## config.mk

```make
export PLATFORM = asap7
export DESIGN_NAME = priority_encoder_rr
export DESIGN_NICKNAME = d
export VERILOG_FILES = /design/src/rtl/enc_defs_pkg.sv /design/src/rtl/priority_pick.sv /design/src/rtl/priority_encoder_rr.sv
export SDC_FILE = /design/constraint.sdc
export NUM_CORES = 1
export LEC_CHECK = 0
export ABC_CLOCK_PERIOD_IN_PS = 330
export BUFFER_PORTS_ARGS = -buffer_cell BUFx4_ASAP7_75t_R
export CORE_ASPECT_RATIO = 1.75
export CORE_MARGIN = 1
export CORE_UTILIZATION = 61
export CORNER = BC
export DETAILED_ROUTE_END_ITERATION = 8
export GPL_ROUTABILITY_DRIVEN = 0
export PLACE_DENSITY = 0.95
export SYNTH_ARGS = -nofsm -noshare
export SYNTH_HDL_FRONTEND = slang
export SYNTH_SLANG_ARGS = --single-unit
```

## constraint.sdc

```tcl
# times in ps, capacitances in fF
create_clock -name clk -period 330 [get_ports clk]
set_input_delay 16.5 -clock clk [delete_from_list [all_inputs] [get_ports clk]]
set_output_delay 16.5 -clock clk [all_outputs]
set_load 1 [all_outputs]
```

## src/rtl/enc_defs_pkg.sv

```systemverilog
// Shared definitions for the registered priority encoder family.
package enc_defs_pkg;

  localparam logic MODE_FIXED = 1'b0;
  localparam logic MODE_RR    = 1'b1;

endpackage

```

## src/rtl/priority_pick.sv

```systemverilog
// Combinational picker: first set request at or after start, wrapping modulo N.
module priority_pick #(
  parameter  int unsigned N = 8,
  localparam int unsigned W = $clog2(N)
) (
  input  logic [N-1:0] req,
  input  logic [W-1:0] start,
  output logic [W-1:0] idx,
  output logic         any,
  output logic         multi
);

  logic [2*N-1:0] dbl;
  logic [N-1:0]   rot;
  int unsigned    pos;

  // Rotate so that bit 0 of rot is request 'start'; wrap is on N, not 2^W.
  always_comb begin
    dbl = {req, req};
    rot = N'(dbl >> start);
    idx = '0;
    any = 1'b0;
    pos = 0;
    for (int unsigned k = 0; k < N; k++) begin
      if (!any && rot[k]) begin
        any = 1'b1;
        pos = 32'(start) + k;
        idx = W'((pos >= N) ? (pos - N) : pos);
      end
    end
  end

  assign multi = ($countones(req) > 1);

endmodule

```

## src/rtl/priority_encoder_rr.sv

```systemverilog
// Registered N-input priority encoder with fixed / round-robin policy and valid/ready output.
module priority_encoder_rr
  import enc_defs_pkg::*;
#(
  parameter  int unsigned N = 8,
  localparam int unsigned W = $clog2(N)
) (
  input  logic         clk,
  input  logic         rst,
  input  logic [N-1:0] req,
  input  logic         mode,
  input  logic         out_ready,
  output logic         out_valid,
  output logic [W-1:0] out_idx,
  output logic         out_multi
);

  logic [W-1:0] ptr;
  logic [W-1:0] ptr_inc;
  logic [W-1:0] start;
  logic [W-1:0] pick_idx;
  logic [W-1:0] sel_idx;
  logic [N-1:0] req_rev;
  logic [N-1:0] pick_req;
  logic         pick_any;
  logic         pick_multi;
  logic         load;

  // Fixed priority is a forward search from 0 over the bit-reversed vector.
  always_comb begin
    req_rev = '0;
    for (int unsigned i = 0; i < N; i++) begin
      req_rev[i] = req[N-1-i];
    end
  end

  assign ptr_inc  = (ptr == W'(N-1)) ? '0 : ptr + W'(1);
  assign pick_req = (mode == MODE_RR) ? req : req_rev;
  assign start    = (mode == MODE_RR) ? ptr_inc : '0;

  priority_pick #(.N(N)) u_pick (
    .req   (pick_req),
    .start (start),
    .idx   (pick_idx),
    .any   (pick_any),
    .multi (pick_multi)
  );

  assign sel_idx = (mode == MODE_RR) ? pick_idx : (W'(N-1) - pick_idx);
  assign load    = pick_any && (!out_valid || out_ready);

  // Output stage and round-robin pointer; an unaccepted result holds until out_ready.
  always_ff @(posedge clk or posedge rst) begin
    if (rst) begin
      out_valid <= 1'b0;
      out_idx   <= '0;
      out_multi <= 1'b0;
      ptr       <= W'(N-1);
    end else if (load) begin
      out_valid <= 1'b1;
      out_idx   <= sel_idx;
      out_multi <= pick_multi;
      ptr       <= sel_idx;
    end else if (out_valid && out_ready) begin
      out_valid <= 1'b0;
    end
  end

endmodule

```

[After elaboration in Yosys (flattened, before gate mapping)]
Index checks and enable logic that the tools add are counted.
Cells by class
  add/sub/neg operators: 24
  magnitude comparators: 9
  equality and inequality tests: 1
  shift-type cells: 1
  multiplexer cells: 30
  reductions and logical operators: 19
Operators by type and width (count)
  $add A32 B32 Y32: 3
  $mux W3: 19
  $gt A32 B2 Y1 const B: 1
  $ge A4 B4 Y1 const B: 7
  $sub A3 B1 Y3 const B: 8
  $add A3 B3 Y4 const B: 4
  $shr A16 B3 Y8: 1
  $mux W1: 10
  $logic_and A1 B1 Y1: 9
  $add A1 B1 Y2: 4
  $add A3 B2 Y4 const B: 2
  $logic_not A1 Y1: 8
  $mux W8: 1
  $add A3 B1 Y4 const B: 1
  $ge A3 B4 Y1 const B: 1
  $add A3 B1 Y3 const B: 1
  $eq A3 B3 Y1 const B: 1
  $sub A3 B3 Y3 const A: 1
  $reduce_bool A2 Y1: 1
  $logic_or A1 B1 Y1: 1
Word-level totals
  bits in registers: 8
  bits of input ports: 12
  output and inout bits: 5
  logic and storage cells: 88

[Longest topological paths before layout]
Gate-level depths: netlist of run 1.
  depth in word-level cells: 28
  mapped depth: 12
  gate-level depth less buffers: 9

[Modules after synthesis]
Synthesis of run 1 repeated with hierarchy kept, for this count alone.
Unflattened totals
  cells, all modules: 193
  area total of the unflattened synthesis: 22.628 µm²
By module, submodules not included
  priority_pick: times used 1, cells each 135, area an instance 14.784 µm², seq. area each 0.000 µm²
  priority_encoder_rr: times used 1, cells each 58, area an instance 7.844 µm², seq. area each 3.033 µm²

[Worst setup path before layout of run 1]
OpenSTA, ideal clock, no wires.
  path kind: register -> register
  start point: reg ptr[0]
  end point: reg out_idx[1]
  library setup time: 14.7 ps
  arrival: 276.8 ps
  required time: 315.3 ps
  setup slack: 38.5 ps
  cell stages (with the launch flop): 13
  path buffers: 3
  clock period less this slack: 291.5 ps
  path through: DFFASRHQNx1 > BUFx6f > XOR2x2 > NAND2x2 > BUFx6f > NAND3x2 > AO22x2 > AND4x2 > BUFx6f > AND2x2 > AO21x1 > OA31x2 > OA31x2
Between the ends
  cells in the longest elaborated chain, start to end: 28
  elaborated cells on any way between the ends: 69
  classes of those cells: add/sub (17); order compare (8); eq/ne (1); shift (1); mux (27); reduce/logical (15)
RTL lines
  start: declaration: RTL line priority_encoder_rr.sv:18  | logic [W-1:0] ptr;
  start signal: assignment: RTL line priority_encoder_rr.sv:58  | ptr <= W'(N-1);
  start signal: assignment: RTL line priority_encoder_rr.sv:63  | ptr <= sel_idx;
  $add A3 B1 Y3 / $eq A3 B3 Y1 (equally long branches): RTL line priority_encoder_rr.sv:37  | assign ptr_inc = (ptr == W'(N-1)) ? '0 : ptr + W'(1);
  $mux W3 (*): RTL line priority_encoder_rr.sv:37
  $mux W3 (*): RTL line priority_encoder_rr.sv:39  | assign start = (mode == MODE_RR) ? ptr_inc : '0;
  $shr A16 B3 Y8: RTL line priority_pick.sv:20  | rot = N'(dbl >> start);
  $mux W1: RTL line priority_pick.sv:25  | if (!any && rot[k]) begin
  $logic_not A1 Y1: RTL line priority_pick.sv:25
  $logic_and A1 B1 Y1: RTL line priority_pick.sv:25
  $mux W1: RTL line priority_pick.sv:25
  [12 not listed]
  $logic_not A1 Y1: RTL line priority_pick.sv:25
  $logic_and A1 B1 Y1: RTL line priority_pick.sv:25
  $mux W1: RTL line priority_pick.sv:25
  $logic_not A1 Y1: RTL line priority_pick.sv:25
  $logic_and A1 B1 Y1: RTL line priority_pick.sv:25
  $mux W3: RTL line priority_pick.sv:25
  $sub A3 B3 Y3: RTL line priority_encoder_rr.sv:49  | assign sel_idx = (mode == MODE_RR) ? pick_idx : (W'(N-1) - pick_idx);
  $mux W3: RTL line priority_encoder_rr.sv:49
  end signal: assignment: RTL line priority_encoder_rr.sv:61  | out_idx <= sel_idx;
  end: declaration: RTL line priority_encoder_rr.sv:14  | output logic [W-1:0] out_idx,
Mark *: on every way between the ends. The rest lies on a longest branch, timed or not.
A chain may end at the register's enable or synchronous reset.

[Final worst setup path of run 1]
  start point: reg ptr[1]
  end point: reg ptr[0]
Between the ends
  cells in the longest elaborated chain, start to end: 28
  elaborated cells on any way between the ends: 69
  classes of those cells: add/sub (17); order compare (8); eq/ne (1); shift (1); mux (27); reduce/logical (15)
RTL lines (RTL line)
  $add A3 B1 Y3 / $eq A3 B3 Y1 (equally long branches): priority_encoder_rr.sv:37
  $mux W3 (*): priority_encoder_rr.sv:37
  $mux W3 (*): priority_encoder_rr.sv:39
  $shr A16 B3 Y8: priority_pick.sv:20
  $mux W1: priority_pick.sv:25
  $logic_not A1 Y1: priority_pick.sv:25
  $logic_and A1 B1 Y1: priority_pick.sv:25
  $mux W1: priority_pick.sv:25
  [12 not listed]
  $logic_not A1 Y1: priority_pick.sv:25
  $logic_and A1 B1 Y1: priority_pick.sv:25
  $mux W1: priority_pick.sv:25
  $logic_not A1 Y1: priority_pick.sv:25
  $logic_and A1 B1 Y1: priority_pick.sv:25
  $mux W3: priority_pick.sv:25
  $sub A3 B3 Y3: priority_encoder_rr.sv:49
  $mux W3: priority_encoder_rr.sv:49
Marks and branches as above.

==> results.ini, run 1 <==
[outcome]
status = finished clean

[floorplanning]
pin_count = 17
coreArea_um2 = 38.5
die_y_um = 10.4
start_util_pct = 64.5
die_area_um2 = 71.2
rows = 30
die_w_um = 6.82

[timing]
min_period_over_period_pct = 96.8
drv_slew = 0
finalClockSkew_ps = 1.63
worstMarginPinSlew_ps = 65.3
setup_viol = 0
fin_setup_tns_ps = 0
slew_headroom_pct = 79.6
whs_ps = 4.55
hold_viol_final = 0
rsz0062_at_grt = false
max_freq_ghz = 3.13
fin_crit_ps = 319

[setup_path]
worstPathMaxFanout = 8
criticalPathCategory = reg -> reg
crit_chain = BUFx3 > OA21x2 > OR3x1 > BUFx3 > NAND3x1 > AOI221x1 > AO21x1 > OA31x2 > OR4x1 > OAI21x1
crit_path_end_kind = flip-flop
crit_arrival_ps = 335
crit_required_ps = 346
worst_r2r_path_depth = 10
cp_slowest_cell = DFFASRHQNx1
worst_setup_path_start_kind = flip-flop
path_common_cell = BUFx3
critical_path.max_stage_delay_ps = 47

[yosys]
syn_area_um2 = 24.8
ys_warn_count = 1
synth_most_common_cell = AO21x1
seq_area_frac_synth_pct = 12.2
yosysTopAreaCell = DFFASRHQNx1
synth_top_area_share_pct = 12.2
yosys.cell_types.count = 44
ys_ff_latch = 8
synth_common_cells = AO21x1, AND2x2, INVx1, NAND2x1, OA21x2
syn_avg_cell_area_um2 = 0.119
synthCells = 208
async_reset_ff_share_pct = 100
ys_top_cells_by_area = DFFASRHQNx1, AO21x1, AND2x2
synthFlopType = DFFASRHQNx1

[routing]
routed_wl_um = 540
vias = 2041
drc = 0
post_drt_via_cell_ratio = 7.11
wl_per_cell_um = 1.88
drt_pass1_iterations = 3
antenna_left = 0
drt_iter0_drc = 37

[layout]
finalNetCount = 241
synthToLayoutAreaGrowth_pct = 12.6
final_layout_size_suffix_gt1_share_pct = 44.1
antennaDiodeCount = 0
post-route-util_pct = 72.6

[global_routing]
grt_pass1_wl_um = 880
m2_usage_pct = 17.4
use_m3_pct = 24.2
grt-busiest-layer = M3
grt_max_degree = 21
grt_use_m4_pct = 1.44
grt.total_usage_pct = 9.85
first_global_vias = 1889
overflow = 0

[clock_tree]
root_buffer = BUFx2
htreeDepth = 1
postCtsSetupBuffers = 0
clockBufferDepth = 2
clock_latency_ps = 29
clk_pin_slew_ps = 12
cts_sinks = 8
hold_buffers = 0
cts_made_buffers = 3
cts_tree = built
post_cts_resized = 0

[placed_design]
numPortBuffers = 16
place_hpwl_um = 457

[flow_run]
max-cap-violations = 0

[hold_path]
hp-class = in -> async

[power]
leakage_nw = 16.1
ir_drop_mv = 8.17
power_density_nw_per_um2 = 26800

[layout make-up]
type	instances	area [um2]
Multi-Input combinational cell	167	19.5
Fill cell	195	10.5
Sequential cell	8	3.03
Timing Repair Buffer	25	2.42
Tap cell	60	1.75
Inverter	16	0.714
Tie cell	8	0.350
Clock buffer	3	0.219
[sequential cells by signal, indices dropped and copies added (netlist names)]
name and cells:
out_idx 3, out_multi 1, out_valid 1, ptr 3
[logic make-up (layout without fill, tap and decap cells)]
family,count (synthesis),in the layout,share of synthesized area (%)
simple gates,72,72,29.5
compound gates,87,87,43.9
buf+inv,32,44,9.22
other cells,1,8,0.176
fa+ha+maj,2,2,1.06
xor+xnor,6,6,3.88
flops,8,8,12.2
[layer usage]
metal	vias up	routed length, um
M7	-	0
M6	0	0
M5	0	20
M4	25	43
M3	138	329
M2	1085	147
M1	793	-
[worst max-delay path: cells and delay by family, from the launching register on]
| family | cells | cell delay (ps) |
|---|---|---|
| buffers and inverters | 2 | 50 |
| AOI/OAI and AO/OA | 5 | 106 |
| DFF | 1 | 47 |
| and+or+nand+nor | 3 | 99 |
[stage by stage]
stage	std cells	power (mW)	cell area [um2]	worst slack (ps)
5_1_grt	287	0.771	27.9	1.18
2_1_floorplan	215	0.657	25.1	38.5
3_5_place_dp	284	0.719	27.7	14.1
6_report	287	0.749	27.9	10.6
4_1_cts	287	0.743	27.9	13.3
3_3_place_gp	284	0.708	27.7	17.5
[worst paths after layout]
| path | from | to | slack [ps] |
|---|---|---|---|
| min in group clk | out_ready | out_valid$_DFFE_PP0P_ | 10 |
| hold reg to reg | out_idx[0]$_DFFE_PP0P_ | out_idx[0]$_DFFE_PP0P_ | 38 |
| hold / removal | rst | out_idx[1]$_DFFE_PP0P_ | 5 |
| max in group asynchronous | rst | ptr[2]$_DFFE_PP1P_ | 296 |
| setup / recovery | ptr[1]$_DFFE_PP1P_ | ptr[0]$_DFFE_PP1P_ | 11 |
| setup reg to reg | ptr[1]$_DFFE_PP1P_ | ptr[0]$_DFFE_PP1P_ | 11 |
[report_power, final]
part           total [mW]  switching, mW  internal [mW]  leakage, nW
clock              0.0257         0.0135         0.0122        0.130
combinational       0.651          0.356          0.296         15.0
sequential         0.0716         0.0121         0.0595        0.974
[cells in the final DEF (no fill, tap or decap), types with 4 or more instances in the layout]
cell type    instances
AO32x1               5
NAND2x1             12
AND3x1               8
AO22x2               5
TIEHIx1              8
OR3x1                6
OA31x2               5
BUFx3                9
NOR3x1               4
OA21x2              11
AOI22x1              5
NOR2x1               5
XOR2x2               6
OAI21x1              8
BUFx4               16
DFFASRHQNx1          8
AND2x2              20
AOI21x1              6
INVx1               15
AO21x1              25
NAND3x1              4
Power figures use the tool's default switching activity.
==> run 2, diff against run 1 <==
CORE_UTILIZATION = 35   (was 61)
PLACE_DENSITY = 0.66   (was 0.95)
==> run 2 against run 1 <==
Via count is 2.7% lower. Largest power group unchanged. Die area rose by 54%. Combinational power about the same.
==> results.ini, run 2 (synthesized netlist as in run 1, its figures left out) <==
[layout]
synthToLayoutAreaGrowth_pct = 16.7
final_layout_size_suffix_gt1_share_pct = 44.8
final_common_cell = AO21x1
largestRegisters = out_idx x3, ptr x3
finalNetCount = 244
layout_common_cells = AO21x1, AND2x2, BUFx4
stdcell_area_um2 = 29.0
antennaDiodeCount = 0

[timing]
worstMarginPinSlew_ps = 61.0
slew_headroom_pct = 80.9
fin_crit_ps = 322
hold_viol_final = 0
min_period_over_period_pct = 97.7
rsz0062_at_grt = false
finalClockSkew_ps = 0.836
fin_setup_tns_ps = 0
max_freq_ghz = 3.10
setup_viol = 0
timing.final.ws_setup_ps = 7.68
drv_slew = 0

[floorplanning]
die_w_um = 8.37
rows = 40
pin_count = 17
die_area_um2 = 110
die_y_um = 13.1
coreArea_um2 = 68.2
start_util_pct = 36.4

[routing]
wl_m2_um = 167
wl_m3_um = 340
wl_per_cell_um = 1.73
drt_iter0_drc = 26
drc = 0
post_drt_via_cell_ratio = 6.40
highest-signal-layer = M5
wl_m4_um = 22
antenna_left = 0
routed_wl_um = 536
vias = 1985
drt_pass1_iterations = 2

[setup_path]
path_common_cell = OA31x2
crit_arrival_ps = 343
crit_path_end_kind = flip-flop
path_delay_family = simple AND/OR/NAND/NOR gates
crit_chain = XOR2x2 > NAND2x2 > BUFx3 > NAND3x2 > AO22x2 > AND4x2 > AND3x2 > AO32x1 > OA31x2 > OA31x2
critical_path.max_stage_delay_ps = 53
crit_required_ps = 351
worst_setup_path_start_kind = flip-flop
worstPathMaxFanout = 10
crit_buf_inv = 1
criticalPathCategory = reg -> reg
ff2ff_setup_slack_ps = 8
cp_slowest_cell = DFFASRHQNx1

[placed_design]
place_hpwl_um = 468
postPlaceCellArea_um2 = 28.5
numPortBuffers = 16
pre_cts_ws_ps = 3.65

[clock_tree]
cts_tree = built
htreeDepth = 1
root_buffer = BUFx4
cts_sinks = 8
cts_made_buffers = 3
clk_pin_slew_ps = 10
clock_latency_ps = 34
clockBufferDepth = 2

[global_routing]
overflow = 0
grt_pass1_wl_um = 894
first_global_vias = 1937
grt.total_usage_pct = 6.27
grt_max_degree = 17

[hold_path]
hp-class = in -> reg

[flow_run]
max-cap-violations = 0

[power]
power_density_nw_per_um2 = 26200
leakage_nw = 16.5
ir_drop_mv = 5.12

[outcome]
status = finished clean

[run 2: worst reg2reg max path, delay by kind of cell (launching register included)]
kind	cells	stage delay (ps)
AOI/OAI and AO/OA	4	85
xor gates and xnor gates	1	42
buffers and inverters	1	25
DFF	1	53
and+or+nand+nor	4	104
[run 2: timing repair]
item | CTS | global route
resized for setup | 0 | 0
setup endpoints to repair | 0 | 6
endpoints found under the hold margin | 5 | 0
setup buffers | 0 | 1
hold buffers | 1 | 0
[run 2: layout make-up]
cell class	instances	area, um2
tap	80	2.33
multi-input combinational	167	19.5
clock buffer	3	0.306
timing repair buffer	28	2.78
sequential	8	3.03
inverter	16	0.714
tie	8	0.350
fill	369	39.2
[run 2: path summary, 6_finish.rpt]
| kind | from | endpoint | depth (start not counted) |
|---|---|---|---|
| worst max-delay path | ptr[1]$_DFFE_PP1P_ | out_idx[1]$_DFFE_PP0P_ | 10 |
| worst min-delay path | out_ready | out_valid$_DFFE_PP0P_ | 3 |
| worst max register to register | ptr[1]$_DFFE_PP1P_ | out_idx[1]$_DFFE_PP0P_ | 10 |
| worst min register to register | out_idx[0]$_DFFE_PP0P_ | out_idx[0]$_DFFE_PP0P_ | 1 |
| max in group asynchronous | rst | ptr[2]$_DFFE_PP1P_ | 3 |
| min in group asynchronous | rst | out_multi$_DFFE_PP0P_ | 3 |
[run 2: routing by layer]
layer / up-vias / track usage [%]
M4: 8 / 0.927
M6: 0 / 0
M5: 0 / 1.16
M7: - / 0
M2: 1113 / 11.0
M3: 65 / 16.3
M1: 799 / -
[run 2: where the power goes]
group / internal [mW] / switching, mW
clock: 0.0216 / 0.0123
combinational: 0.301 / 0.351
sequential: 0.0597 / 0.0131
total: 0.383 / 0.377
[run 2: stage by stage]
step | utilization (%) | power, mW | std cells | hold slack, ps
2_1_floorplan | - | 0.657 | 215 | 13.6
3_3_place_gp | 41.7 | 0.714 | 305 | 33.2
3_5_place_dp | 41.7 | 0.717 | 305 | 33.8
4_1_cts | 42.3 | 0.752 | 309 | 4.26
5_1_grt | 42.5 | 0.789 | 310 | 4.52
6_report | 42.5 | 0.759 | 310 | 4.41
==> run 3, diff against run 2 <==
CORE_ASPECT_RATIO = 1.4   (was 1.75)
==> run 3 against run 2 <==
Via count down 2.0%. Non-clock buffer count down 2. Sequential share of layout area up 0.20 points. First-iteration DRC count up 46%. Fmax about the same. Count of clock-buffer cells in the layout unchanged. Largest power group unchanged. Highest routed layer unchanged.
==> results.ini, run 3 (synthesized netlist as in run 1, its figures left out) <==
[layout]
seq_area_um2 = 3.03
multi_input_area_um2 = 19.5
final_layout_size_suffix_gt1_share_pct = 44.3
final_common_cell = AO21x1
stdcell_area_um2 = 28.4
synthToLayoutAreaGrowth_pct = 14.6
antennaDiodeCount = 0
largestRegisters = out_idx x3, ptr x3
fillers = 378
layout_common_cells = AO21x1, AND2x2, BUFx4
finalNetCount = 242

[routing]
wl_m3_um = 291
drt_pass1_iterations = 2
wl_m2_um = 175
routed_wl_um = 511
post_drt_via_cell_ratio = 6.49
wl_per_cell_um = 1.70
drc = 0
wl_m4_um = 36
antenna_left = 0
vias = 1946
drt_iter0_drc = 38

[clock_tree]
post_cts_resized = 0
postCtsSetupBuffers = 0
clk_pin_slew_ps = 11
clockBufferDepth = 2
cts_tree = built
hold_buffers = 0
clock_latency_ps = 28
htreeDepth = 1
cts_made_buffers = 3
cts_sinks = 8
root_buffer = BUFx2

[setup_path]
r2r_end = ptr[0]$_DFFE_PP1P_
crit_path_end_kind = flip-flop
worst_setup_path_start_kind = flip-flop
criticalPathCategory = reg -> reg
crit_chain = BUFx3 > NAND2x1 > OA211x2 > OA21x2 > AO22x1 > AND4x2 > BUFx3 > AO32x1 > OR4x1 > OAI21x1
crit_buf_inv = 2
cp_slowest_cell = DFFASRHQNx1
worstPathMaxFanout = 12
worst_r2r_path_depth = 10
path_delay_family = compound AO/OA/AOI/OAI gates
crit_arrival_ps = 337
startpoint = ptr[0]$_DFFE_PP1P_
crit_required_ps = 345
ff2ff_setup_slack_ps = 8
path_common_cell = BUFx3
critical_path.max_stage_delay_ps = 57
r2r-start = ptr[0]$_DFFE_PP1P_

[global_routing]
grt_pass1_wl_um = 836
overflow = 0
grt.total_usage_pct = 6.07
grt_max_degree = 19
first_global_vias = 1895

[power]
total_power_mw = 0.738
power_density_nw_per_um2 = 25900
leakage_nw = 16.3
ir_drop_mv = 4.03

[floorplanning]
die_area_um2 = 109
start_util_pct = 36.1
die_w_um = 9.12
die_y_um = 12.0
coreArea_um2 = 68.8
pin_count = 17
rows = 36

[timing]
worstMarginPinSlew_ps = 56.1
min_period_over_period_pct = 97.7
drv_slew = 0
max_freq_ghz = 3.10
hold_viol_final = 0
fin_crit_ps = 322
fin_setup_tns_ps = 0
finalClockSkew_ps = 1.11
rsz0062_at_grt = true
slew_headroom_pct = 82.5
whs_ps = 4.46
setup_viol = 0

[hold_path]
hp-class = in -> async

[placed_design]
postPlaceCellArea_um2 = 28.2
place_hpwl_um = 437
numPortBuffers = 16

[outcome]
status = finished clean

[flow_run]
max-cap-violations = 0

run 3: cell types whose count changed in the layout (fill, tap and decap cells not counted):
cell | before | now
BUFx2 | 1 | 3
BUFx6f | 2 | 1
BUFx4 | 19 | 16
run 3: area by class of cell:
cell class | instances | area share (%)
multi-input cells | 167 | 68.4
flip-flops and latches | 8 | 10.7
repair buffers | 26 | 9.02
well taps | 72 | 7.38
inverters | 16 | 2.51
tie cells | 8 | 1.23
clock buffers | 3 | 0.769
run 3: per-stage QoR:
stage	setup WS, ps	util (%)	cells
floorplan	38.5	-	215
global placement	10.9	41.1	297
detailed placement	9.22	41.1	297
CTS	8.26	41.4	300
global route	-1.58	41.4	300
finish	7.55	41.4	300
run 3: power breakdown:
| part | total (mW) | leakage (nW) | internal, mW | switching (mW) |
|---|---|---|---|---|
| clock | 0.0247 | 0.130 | 0.0122 | 0.0125 |
| combinational | 0.636 | 15.2 | 0.296 | 0.340 |
| sequential | 0.0767 | 0.974 | 0.0596 | 0.0171 |
| total | 0.738 | 16.3 | 0.368 | 0.370 |
run 3: worst max path at each step:
stage,end,slack [ps],cells after the start
finish,ptr[0]$_DFFE_PP1P_,8,10
global route,ptr[0]$_DFFE_PP1P_,-2,9
CTS,ptr[0]$_DFFE_PP1P_,8,10
detailed placement,ptr[0]$_DFFE_PP1P_,9,10
global placement,ptr[0]$_DFFE_PP1P_,11,10
floorplan,out_idx[1]$_DFFE_PP0P_,38,12
run 3: layer usage:
metal	global-route usage, %	part of all wire (%)
M3	15.0	57
M6	0	0
M5	0.991	1.6
M4	1.37	7.0
M7	0	0
M2	11.4	34
